==> config.mk <==
export PLATFORM = asap7
export DESIGN_NAME = xbar_sched
export DESIGN_NICKNAME = d
export VERILOG_FILES = /design/src/rtl/xbar_pkg.sv /design/src/rtl/xbar_sched_rr_arbiter.sv /design/src/rtl/xbar_sched.sv
export SDC_FILE = /design/constraint.sdc
export NUM_CORES = 1
export LEC_CHECK = 0
export ABC_AREA = 1
export BUFFER_PORTS_ARGS = -buffer_cell BUFx4_ASAP7_75t_R
export CORE_MARGIN = 1
export CORE_UTILIZATION = 36
export CORNER = TC
export CTS_CLUSTER_SIZE = 40
export DETAILED_ROUTE_END_ITERATION = 8
export GPL_ROUTABILITY_DRIVEN = 0
export PLACE_DENSITY = 0.52
export SLEW_MARGIN = 10
export SYNTH_ARGS = -nofsm -noshare
export SYNTH_HDL_FRONTEND = slang
export SYNTH_SLANG_ARGS = --single-unit
==> constraint.sdc <==
# times in ps, capacitances in fF
create_clock -name clk -period 420 [get_ports clk]
set_input_delay 21 -clock clk [delete_from_list [all_inputs] [get_ports clk]]
set_output_delay 21 -clock clk [all_outputs]
set_load 5 [all_outputs]
==> src/rtl/xbar_pkg.sv <==
// Shared types and sel-word layout helpers for the 4x4 crossbar scheduler.
package xbar_pkg;

    localparam int PORTS = 4;
    localparam int PW    = 2;

    typedef enum logic [1:0] {
        IDLE = 2'd0,
        CONN = 2'd1,
        RLS  = 2'd2
    } rx_state_t;

    // LSB of the demux field of tx port tx inside the sel word
    function automatic int demux_lsb(input int tx);
        return (2 * PW) * tx;
    endfunction

    // LSB of the mux field of rx port rx inside the sel word
    function automatic int mux_lsb(input int rx);
        return (2 * PW) * rx + PW;
    endfunction

    function automatic logic [PW-1:0] dst_of(input logic [PW*PORTS-1:0] dst, input int tx);
        return dst[PW*tx +: PW];
    endfunction

endpackage

==> src/rtl/xbar_sched_rr_arbiter.sv <==
// Round-robin arbiter: first requester at or after ptr wins (wrapping).
module rr_arbiter
    import xbar_pkg::*;
(
    input  logic [PORTS-1:0] req,
    input  logic [PW-1:0]    ptr,
    output logic [PORTS-1:0] gnt,
    output logic [PW-1:0]    idx,
    output logic             any_valid
);

    // Scan requesters starting at ptr; the first hit is the winner
    always_comb begin
        logic [PW-1:0] cand_s;
        gnt       = '0;
        idx       = '0;
        any_valid = 1'b0;
        cand_s    = '0;
        for (int k = 0; k < PORTS; k++) begin
            cand_s = ptr + PW'(k);
            if (!any_valid && req[cand_s]) begin
                any_valid   = 1'b1;
                idx         = cand_s;
                gnt[cand_s] = 1'b1;
            end else begin
                any_valid = any_valid;
            end
        end
    end

endmodule

==> src/rtl/xbar_sched.sv <==
// Crossbar scheduler: per-rx round-robin FSMs with hold timeout, driving the
// switch sel word and registered grant/busy/preempt qualifiers.
module xbar_sched
    import xbar_pkg::*;
#(
    parameter int MAX_HOLD = 255
) (
    input  logic                 clk,
    input  logic                 rst,
    input  logic [PORTS-1:0]     req_valid,
    input  logic [PW*PORTS-1:0]  req_dst,
    output logic [PORTS-1:0]     grant,
    output logic [4*PORTS-1:0]   sel,
    output logic [PORTS-1:0]     rx_busy,
    output logic [PORTS-1:0]     preempt
);

    localparam int HW = (MAX_HOLD > 0) ? $clog2(MAX_HOLD + 1) : 1;
    typedef logic [HW-1:0] hold_t;
    localparam hold_t HOLD_MAX = hold_t'(MAX_HOLD);

    rx_state_t        state_r   [PORTS];
    rx_state_t        state_s   [PORTS];
    logic [PW-1:0]    owner_r   [PORTS];
    logic [PW-1:0]    owner_s   [PORTS];
    logic [PW-1:0]    ptr_r     [PORTS];
    logic [PW-1:0]    ptr_s     [PORTS];
    hold_t            hold_r    [PORTS];
    hold_t            hold_s    [PORTS];
    logic [PORTS-1:0] cont_s    [PORTS];
    logic [PORTS-1:0] arb_gnt_s [PORTS];
    logic [PW-1:0]    arb_idx_s [PORTS];
    logic [PORTS-1:0] arb_any_s;
    logic [PORTS-1:0] grant_s;
    logic [PORTS-1:0] busy_s;
    logic [PORTS-1:0] preempt_s;
    logic [4*PORTS-1:0] sel_s;

    // Contenders per rx: ungranted tx ports requesting that rx
    always_comb begin
        for (int j = 0; j < PORTS; j++) begin
            cont_s[j] = '0;
            for (int i = 0; i < PORTS; i++) begin
                cont_s[j][i] = req_valid[i] && (dst_of(req_dst, i) == PW'(j)) && !grant[i];
            end
        end
    end

    for (genvar j = 0; j < PORTS; j++) begin : g_arb
        rr_arbiter u_arb (
            .req       (cont_s[j]),
            .ptr       (ptr_r[j]),
            .gnt       (arb_gnt_s[j]),
            .idx       (arb_idx_s[j]),
            .any_valid (arb_any_s[j])
        );
    end

    // Per-rx next state: arbitration, voluntary release, hold-timeout preemption
    always_comb begin
        preempt_s = '0;
        for (int j = 0; j < PORTS; j++) begin
            state_s[j] = state_r[j];
            owner_s[j] = owner_r[j];
            ptr_s[j]   = ptr_r[j];
            hold_s[j]  = hold_r[j];
            case (state_r[j])
                IDLE: begin
                    if (arb_any_s[j]) begin
                        state_s[j] = CONN;
                        owner_s[j] = arb_idx_s[j];
                        ptr_s[j]   = arb_idx_s[j] + PW'(1);
                        hold_s[j]  = '0;
                    end else begin
                        state_s[j] = IDLE;
                    end
                end
                CONN: begin
                    if (!req_valid[owner_r[j]] ||
                        (dst_of(req_dst, int'(owner_r[j])) != PW'(j))) begin
                        state_s[j] = IDLE;
                    end else if ((hold_r[j] == HOLD_MAX) && (|cont_s[j])) begin
                        state_s[j]            = RLS;
                        preempt_s[owner_r[j]] = 1'b1;
                    end else if (hold_r[j] != HOLD_MAX) begin
                        hold_s[j] = hold_r[j] + hold_t'(1'b1);
                    end else begin
                        hold_s[j] = hold_r[j];
                    end
                end
                RLS: begin
                    state_s[j] = IDLE;
                end
                default: begin
                    state_s[j] = IDLE;
                end
            endcase
        end
    end

    // Output assembly from the next connection set; fresh grants take the arbiter one-hot
    always_comb begin
        grant_s = '0;
        sel_s   = '0;
        busy_s  = '0;
        for (int j = 0; j < PORTS; j++) begin
            if (state_s[j] == CONN) begin
                if (state_r[j] == IDLE) begin
                    grant_s = grant_s | arb_gnt_s[j];
                end else begin
                    grant_s[owner_r[j]] = 1'b1;
                end
                sel_s[demux_lsb(int'(owner_s[j])) +: PW] = PW'(j);
                sel_s[mux_lsb(j) +: PW]                  = owner_s[j];
                busy_s[j]                                = 1'b1;
            end else begin
                busy_s[j] = 1'b0;
            end
        end
    end

    // State and output registers
    always_ff @(posedge clk) begin
        if (rst) begin
            for (int j = 0; j < PORTS; j++) begin
                state_r[j] <= IDLE;
                owner_r[j] <= '0;
                ptr_r[j]   <= '0;
                hold_r[j]  <= '0;
            end
            grant   <= '0;
            sel     <= '0;
            rx_busy <= '0;
            preempt <= '0;
        end else begin
            for (int j = 0; j < PORTS; j++) begin
                state_r[j] <= state_s[j];
                owner_r[j] <= owner_s[j];
                ptr_r[j]   <= ptr_s[j];
                hold_r[j]  <= hold_s[j];
            end
            grant   <= grant_s;
            sel     <= sel_s;
            rx_busy <= busy_s;
            preempt <= preempt_s;
        end
    end

endmodule

# Word-level counts from Yosys, hierarchy flattened
# Memories as Yosys holds them, arrays and structs flattened.
# Index checks and enable logic that the tools add are counted.
totals:
  regBits: 28
  mem_bits_rw: 56
  in_bits: 14
  out_inout_bits: 28
  word_cells: 488
  n_memories: 4
memory_table:
  columns: ["memory", "depth", "width", "read_ports", "rd_clocked_by_memory_dff", "write_ports", "line_no", "source"]
  rows:
  - ["hold_r", 4, 8, 4, 0, 4, "xbar_sched.sv:28", "hold_t hold_r [PORTS];"]
  - ["owner_r", 4, 2, 4, 0, 4, "xbar_sched.sv:24", "logic [PW-1:0] owner_r [PORTS];"]
  - ["ptr_r", 4, 2, 4, 0, 4, "xbar_sched.sv:26", "logic [PW-1:0] ptr_r [PORTS];"]
  - ["state_r", 4, 2, 4, 0, 4, "xbar_sched.sv:22", "rx_state_t state_r [PORTS];"]
classes:
  n_addsub: 24
  order_cmp: 40
  eq_ne: 31
  shift: 12
  muxes: 230
  n_bitwise: 38
  n_reduce_logical: 105
op_table:
  columns: ["op", "n"]
  rows:
  - ["$mux W8", 20]
  - ["$mux W4", 36]
  - ["$neg A4 Y33", 4]
  - ["$shift A2 B33 Y16 const A", 4]
  - ["$shiftx A2 B33 Y16 const A", 4]
  - ["$mux W2", 52]
  - ["$or A4 B4 Y4", 21]
  - ["$logic_and A1 B1 Y1", 68]
  - ["$mux W1", 67]
  - ["$mux W16", 4]
  - ["$pmux W8 S2", 4]
  - ["$lt A2 B3 Y1 const B", 20]
  - ["$bwmux W16", 3]
  - ["$bmux W1 S2", 20]
  - ["$demux W1 S2", 20]
  - ["$ge A2 B1 Y1 const B", 20]
  - ["$add A8 B1 Y8 const B", 4]
  - ["$eq A8 B8 Y1 const B", 4]
  - ["$ne A8 B8 Y1 const B", 4]
  - ["$shiftx A8 B4 Y2", 4]
  - ["$eq A2 B1 Y1 const B", 12]
  - ["$logic_not A1 Y1", 20]
  - ["$add A2 B1 Y2 const B", 8]
  - ["$add A2 B2 Y2 const B", 8]
  - ["other kinds (10)", 49]

# Depth between registers and ports, before layout
# Gate-level depths: netlist (run 1).
depth:
  word_depth: 28
  mapped_depth: 14
  depth_no_buf: 13

# Cells and area by module
# A second synthesis (run 1) with hierarchy kept.
unflattened:
  hier_cells: 1038
  area_unflattened_um2: 119.848
modules_own_cells:
  columns: ["module", "instances", "cells_per_inst", "area_per_inst_um2", "seq_area_each_um2"]
  rows:
  - ["xbar_sched", 1, 730, 85.366, 23.328]
  - ["rr_arbiter (g_arb[0].u_arb ...)", 3, 77, 8.573, 0.000]
  - ["rr_arbiter (g_arb[3].u_arb)", 1, 77, 8.763, 0.000]

# Least setup slack after synthesis (run 1)
# OpenSTA, ideal clock, no wires.
synth_path:
  path_type: "register to register"
  from: "mem ptr_r[1][0]"
  to: "reg grant[2]"
  setup_ps: 21.5
  t_arrival_ps: 325.6
  required_time_ps: 398.5
  setup_slack_ps: 72.9
  stages_incl_launch_ff: 13
  n_path_buf: 1
  synth_period_minus_slack_ps: 347.1
  path_cell_list: "DFFHQNx1 -> BUFx4f -> NOR2x1 -> NOR2x1 -> INVx1 -> OAI21x1 -> NAND2x1 -> NAND2x1 -> NOR2x1 -> NAND2x1 -> NAND3x1 -> AOI21x1 -> AOI21x1"
synth_rtl:
  columns: ["element", "line_no", "source"]
  rows:
  - ["from (decl)", "xbar_sched.sv:26", null]
  - ["to (signal assigned)", "xbar_sched.sv:142", "grant <= grant_s;"]
  - ["to (decl)", "xbar_sched.sv:12", "output logic [PORTS-1:0] grant,"]

==> results of run 1 <==
## final timing paths
kind         cells after the start                        end                 startpoint
max                             12        grant[0]$_SDFF_PP0_   ptr_r[3][0]$_SDFFE_PP0P_
min                              3   ptr_r[2][0]$_SDFFE_PP0P_                        rst
max reg2reg                     12        grant[0]$_SDFF_PP0_   ptr_r[3][0]$_SDFFE_PP0P_
min reg2reg                      1  hold_r[0][1]$_SDFFE_PP0P_  hold_r[0][1]$_SDFFE_PP0P_
## metal layers
metal | vias to the layer above | GRT usage
M4 | 37 | 0.0140
M1 | 2927 | -
M3 | 211 | 0.153
M5 | 0 | 0.0151
M7 | - | 0
M6 | 0 | 0
M2 | 3913 | 0.199
## sequential cells by signal, summed over array words and instances, names as in the netlist
| signal | flops |
|---|---|
| hold_r | 32 |
| preempt | 4 |
| ptr_r | 8 |
| state_r | 6 |
| rx_busy | 2 |
| sel | 16 |
| grant | 4 |
| owner_r | 8 |
## cells in the final DEF (no fill, tap or decap), drive strengths merged, types with 8 or more instances in the layout
cell and count:
INV 156, OA21 17, DFFHQN 80, AOI22 14
OAI21 85, NOR2 108, AOI21 79, AND2 41
AND3 48, AO21 51, NOR3 8, BUF 68
NAND3 15, NAND2 130, OAI22 9
## layout make-up
| cell class | instances | area (um^2) |
|---|---|---|
| Timing Repair Buffer | 57 | 5.64 |
| Clock buffer | 11 | 1.56 |
| Clock inverter | 4 | 0.598 |
| Inverter | 153 | 7.06 |
| Sequential cell | 80 | 23.3 |
| Tap cell | 120 | 3.50 |
| Fill cell | 1511 | 161 |
| Multi-Input combinational cell | 622 | 64.1 |
## tightest hold or removal path, stage by stage
cell	delay [ps]
BUFx4	20
INVx1	30
AO21x1	32
## logic make-up after synthesis
family	Yosys count	synth area share
compound gates	264	0.306
xor+xnor	2	0.00342
buf+inv	191	0.108
flops	80	0.238
simple gates	356	0.345
## metrics by stage
step | hold WS, ps | instance area (um^2) | util | worst slack [ps]
floorplan | 45.8 | 98.1 | - | 72.9
global placement | 59.0 | 104 | 0.389 | 38.4
detailed placement | 59.7 | 104 | 0.389 | 38.0
CTS | 21.7 | 106 | 0.397 | 36.8
global route | 20.6 | 106 | 0.397 | 22.4
finish | 20.5 | 106 | 0.397 | 37.5
## power breakdown
group	switching, W	total, W	internal, W
Combinational	0.000726	0.00108	0.000356
Sequential	0.0000412	0.000335	0.000294
Clock	0.0000894	0.000167	0.0000780
Total	0.000856	0.00158	0.000728
==> run summary, run 1 <==
CP max-delay cell: DFFHQNx1
Area grow syn2layout: 7.86%
Register area share after synthesis: 0.238
Fin. max-slew vios: 0
Clk buf depth: 2
Share of layout cells above drive strength 1: 0.181
Number of distinct library cells after synthesis: 34
Final Critical Period: 383 ps
Cell row count: 60
Top Metal Used: M5
Post-DR vias/cell: 6.77
Count leader, synth: INVx1
Top cells by count, synth: INVx1, NAND2x1, NOR2x1
Arr. time, crit path: 436 ps
Yosys warns: 1
Routed length per instance: 2.09 um
Worst-Skew Late Latency: 67 ps
Tcrit/Tclk final: 0.911
Crit-path cells: BUFx3, OAI21x1, AOI21x1, NOR2x2, NOR2x2, AOI21x1, INVx4, NAND2x2, OAI21x1, NOR2x2, AOI21x1, NAND2x1
#FFs+latches synth: 80
Post-synthesis cell count: 893
Crit path required time: 474 ps
Port bufs: 41
Die W: 18.5 um
WP buf/inv: 2
Nets@finish: 937
Vias in the first global route: 6510
Synth area leaders: DFFHQNx1, NAND2x1, OAI21x1
Routed vias: 7088
Total track usage: 0.0785
Resized Gates After CTS: 0
Headroom to the max-slew limit: 0.625
DP Cell Count: 1032
Mapped Avg Cell Area: 0.110 um^2
Clk pin slew, worst setup/hold paths: 28 ps
Leading area contributor after synthesis: DFFHQNx1
Die Y: 18.5 um
Largest net degree at the start of global routing: 26
Drt pass-1 iters: 4
CP Class: flop to flop
Final setup violation count: 0
CP Capture Type: flop
Overall power: 0.00158 W
Outcome: complete, no violations
H-tree depth: 3
GR Overflow Total: 0
Cell area after synthesis: 98.1 um^2
First-pass GRT wire length: 3.40 mm
CP delay by family, top: compound AO/OA/AOI/OAI gates
Max rail drop VDD: 4.09 mV
Hpwl dp: 1.76 mm
Post-CTS Setup Repair Bufs: 0
RSZ-0062 raised after global routing: no
Async set-reset flop share out of synthesis: 0
CTS tree: done
Core area: 267 um^2
IO Pins: 42
Mapped Nets: 907
Yosys top cell area share: 0.238
Static Leak: 87.8 nW
Max incr delay on CP: 82 ps
Cts bufs inserted: 9
WL M4: 119 um
CTS Sinks: 80
Worst Path Max Fanout: 6
Root Buffer: BUFx4
DRC viols: 0
Hold WC Path Type: input port to flop
Routed WL: 2.19 mm
WL M3: 1.05 mm
Non-filler cells, final: 1047
Setup TNS: 0 ps
Fmax: 2610 MHz
Die area: 343 um^2
Diodes inserted: 0
WL M2: 984 um
Measured slew at the worst slew-check pin: 120 ps
Pwr dens: 15000 mW/mm^2
R2r setup slk: 37 ps
Initial drt markers: 107
Starting Density: 0.368
Post-route ant nets: 0
Post-synth top flop: DFFHQNx1
Skew final: 4.89 ps
Final Hold Fails: 0
Max-Cap Viols: 0
CP Launch Type: flop
Post-CTS Hold Fix Bufs: 0
No activity file was read; power rests on OpenSTA's default activity.
==> inputs of run 2 (changes only) <==
Settings changed: MAX_ROUTING_LAYER set to M5.
==> run 2 against run 1 <==
Effect of this change: critical path depth unchanged; cell count up 0.29%; global-route usage up 2.4 points; non-clock buffer count up 2; sequential share of layout area about the same; clock power down 8%; via count up 0.69%; routed wire length about the same; clock skew down 0.13 ps; critical path type unchanged; largest power group unchanged.
==> run summary, run 2 (synthesis gave the netlist of run 1 again) <==
Placed instance area: 104 um^2 (+0.17%)
Top reg by flops: hold_r
Clk pin slew, worst setup/hold paths: 30 ps (+2 ps)
CTS tree: done
Fill cell count: 1372 (-9.2%)
Total track usage: 0.102 (+0.0239)
CP dominant cell by count: NOR2x1
CP max-delay cell: DFFHQNx1
Cts bufs inserted: 9 (unchanged)
Nets@finish: 939 (+0.21%)
CTS Sinks: 80 (unchanged)
Switching power: 0.000864 W (+0.85%)
Design Area, Final: 106 um^2 (about the same)
Most common cell after layout, fill and taps aside: INVx1
Overall power: 0.00157 W (-0.85%)
Vias in the first global route: 6469 (-0.63%)
WP buf/inv: 2 (unchanged)
Largest net degree at the start of global routing: 26 (unchanged)
Routed WL: 2.19 mm (about the same)
Diodes inserted: 0 (unchanged)
Fmax: 2600 MHz (-0.44%)
Die area: 343 um^2 (unchanged)
Crit path required time: 474 ps (about the same)
H-tree depth: 3 (unchanged)
First-pass GRT wire length: 3.43 mm (+0.74%)
Max rail drop VDD: 5.26 mV (+28%)
R2R depth: 12 (unchanged)
Crit-path cells: INVx1, NOR2x1, INVx1, OAI21x1, NOR2x1, NOR2x1, NAND2x1, OAI21x1, NOR2x2, NOR2x2, AOI21x1, NAND2x1
Tcrit/Tclk final: 0.915 (+0.00399)
Die Y: 18.5 um (unchanged)
Routed vias: 7137 (+0.69%)
Resized Gates After CTS: 0 (unchanged)
Internal: 0.000707 W (-2.9%)
Crit path to: grant[0]$_SDFF_PP0_
Final Critical Period: 384 ps (+1.68 ps)
Max reg flops: 32 (unchanged)
Worst setup startpoint: owner_r[1][0]$_SDFF_PP0_
Starting Density: 0.368 (unchanged)
Setup TNS: 0 ps (unchanged)
CP Capture Type: flop
Reg2reg start: owner_r[1][0]$_SDFF_PP0_
Skew final: 4.75 ps (-0.134 ps)
Area grow syn2layout: 7.83% (about the same)
Clk buf depth: 2 (unchanged)
Share of layout cells above drive strength 1: 0.184 (+0.00264)
Fin util: 0.397 (about the same)
CP Launch Type: flop
Max incr delay on CP: 80 ps (-2 ps)
Headroom to the max-slew limit: 0.599 (-0.0262)
Static Leak: 87.5 nW (-0.27%)
Core area: 267 um^2 (unchanged)
Fin. max-slew vios: 0 (unchanged)
Comb pwr share: 0.690 (+0.007)
CP Class: flop to flop
Routed length per instance: 2.09 um (-0.19%)
GR Overflow Total: 0 (unchanged)
Hpwl dp: 1.75 mm (-0.94%)
Max-Cap Viols: 0 (unchanged)
IO Pins: 42 (unchanged)
Post-DR vias/cell: 6.80 (+0.40%)
RSZ-0062 raised after global routing: no
Pwr dens: 14800 mW/mm^2 (-0.83%)
Largest registers: hold_r: 32 flops, sel: 16 flops
Critical path depth: 12 (unchanged)
Post-CTS Hold Fix Bufs: 0 (unchanged)
Final setup violation count: 0 (unchanged)
Non-filler cells, final: 1050 (+0.29%)
Outcome: complete, no violations
Root Buffer: BUFx4
R2r setup slk: 36 ps (-2 ps)
Clock power frac: 0.098 (-0.008)
Die W: 18.5 um (unchanged)
Drt pass-1 iters: 2 (-2)
Post-route ant nets: 0 (unchanged)
Post-CTS Setup Repair Bufs: 0 (unchanged)
Worst-Skew Late Latency: 67 ps (about the same)
Hold WC Path Type: input port to flop
Most frequent cells in the layout: INVx1, NAND2x1, NOR2x1
Arr. time, crit path: 439 ps (+2 ps)
DP Cell Count: 1034 (+0.19%)
Measured slew at the worst slew-check pin: 128 ps (+8.38 ps)
Cell row count: 60 (unchanged)
Sequential power share: 0.212 (about the same)
Switching Fraction: 0.550 (+0.00929)
Worst Path Max Fanout: 10 (+4)
DRC viols: 0 (unchanged)
Initial drt markers: 78 (-27%)
Final Hold Fails: 0 (unchanged)
CP delay by family, top: simple AND/OR/NAND/NOR gates
Reg2reg end: grant[0]$_SDFF_PP0_
Port bufs: 41 (unchanged)
## run 2: cell count changes in the layout (fill, tap and decap cells not counted), sizes merged
cell  change
INV       +1
BUF       +2
## run 2: worst min-delay path by stage
stage                              startpoint                        end  slack [ps]  depth (start not counted)
floorplan                                 rst      rx_busy[1]$_SDFF_PP0_          46                          2
global placement    hold_r[0][1]$_SDFFE_PP0P_  hold_r[0][1]$_SDFFE_PP0P_          59                          1
detailed placement  hold_r[2][1]$_SDFFE_PP0P_  hold_r[2][1]$_SDFFE_PP0P_          59                          1
CTS                                       rst  hold_r[3][5]$_SDFFE_PP0P_          21                          3
global route                              rst  hold_r[3][5]$_SDFFE_PP0P_          22                          3
finish                                    rst   ptr_r[2][1]$_SDFFE_PP0P_          22                          3
## run 2: cell type report
cell class                      count  area (um^2)  share of cell area
Clock buffer                       11         1.15              0.0109
Clock inverter                      5        0.802             0.00758
Inverter                          153         7.06              0.0667
Multi-Input combinational cell    622         64.1               0.606
Sequential cell                    80         23.3               0.221
Tap cell                          120         3.50              0.0331
Timing Repair Buffer               59         5.82              0.0550
## run 2: per-stage QoR
step	hold WS (ps)	worst slack [ps]
after floorplan	45.8	72.9
after global placement	59.2	38.3
after detailed placement	59.4	35.8
after CTS	21.3	35.8
after global routing	21.8	13.5
final	22.1	35.8
## run 2: metal layers
layer / wire, um / track usage
M2: 1010 / 0.205
M3: 1040 / 0.151
M4: 111 / 0.0124
M5: 30 / 0.0140
M6: 0 / -
M7: 0 / -
## run 2: power by group through the flow
| stage | clock [W] | sequential (W) | combinational (W) |
|---|---|---|---|
| 5_1_grt | 0.000164 | 0.000336 | 0.00114 |
| 6_report | 0.000154 | 0.000334 | 0.00108 |
| 3_3_place_gp | 0 | 0.000345 | 0.00109 |
| 4_1_cts | 0.000157 | 0.000334 | 0.00109 |
| 2_1_floorplan | 0 | 0.000323 | 0.000976 |
| 3_5_place_dp | 0 | 0.000344 | 0.00108 |
## run 2: worst min-delay path: stages
cell	delay (ps)
BUFx4	20
BUFx3	46
AOI21x1	18
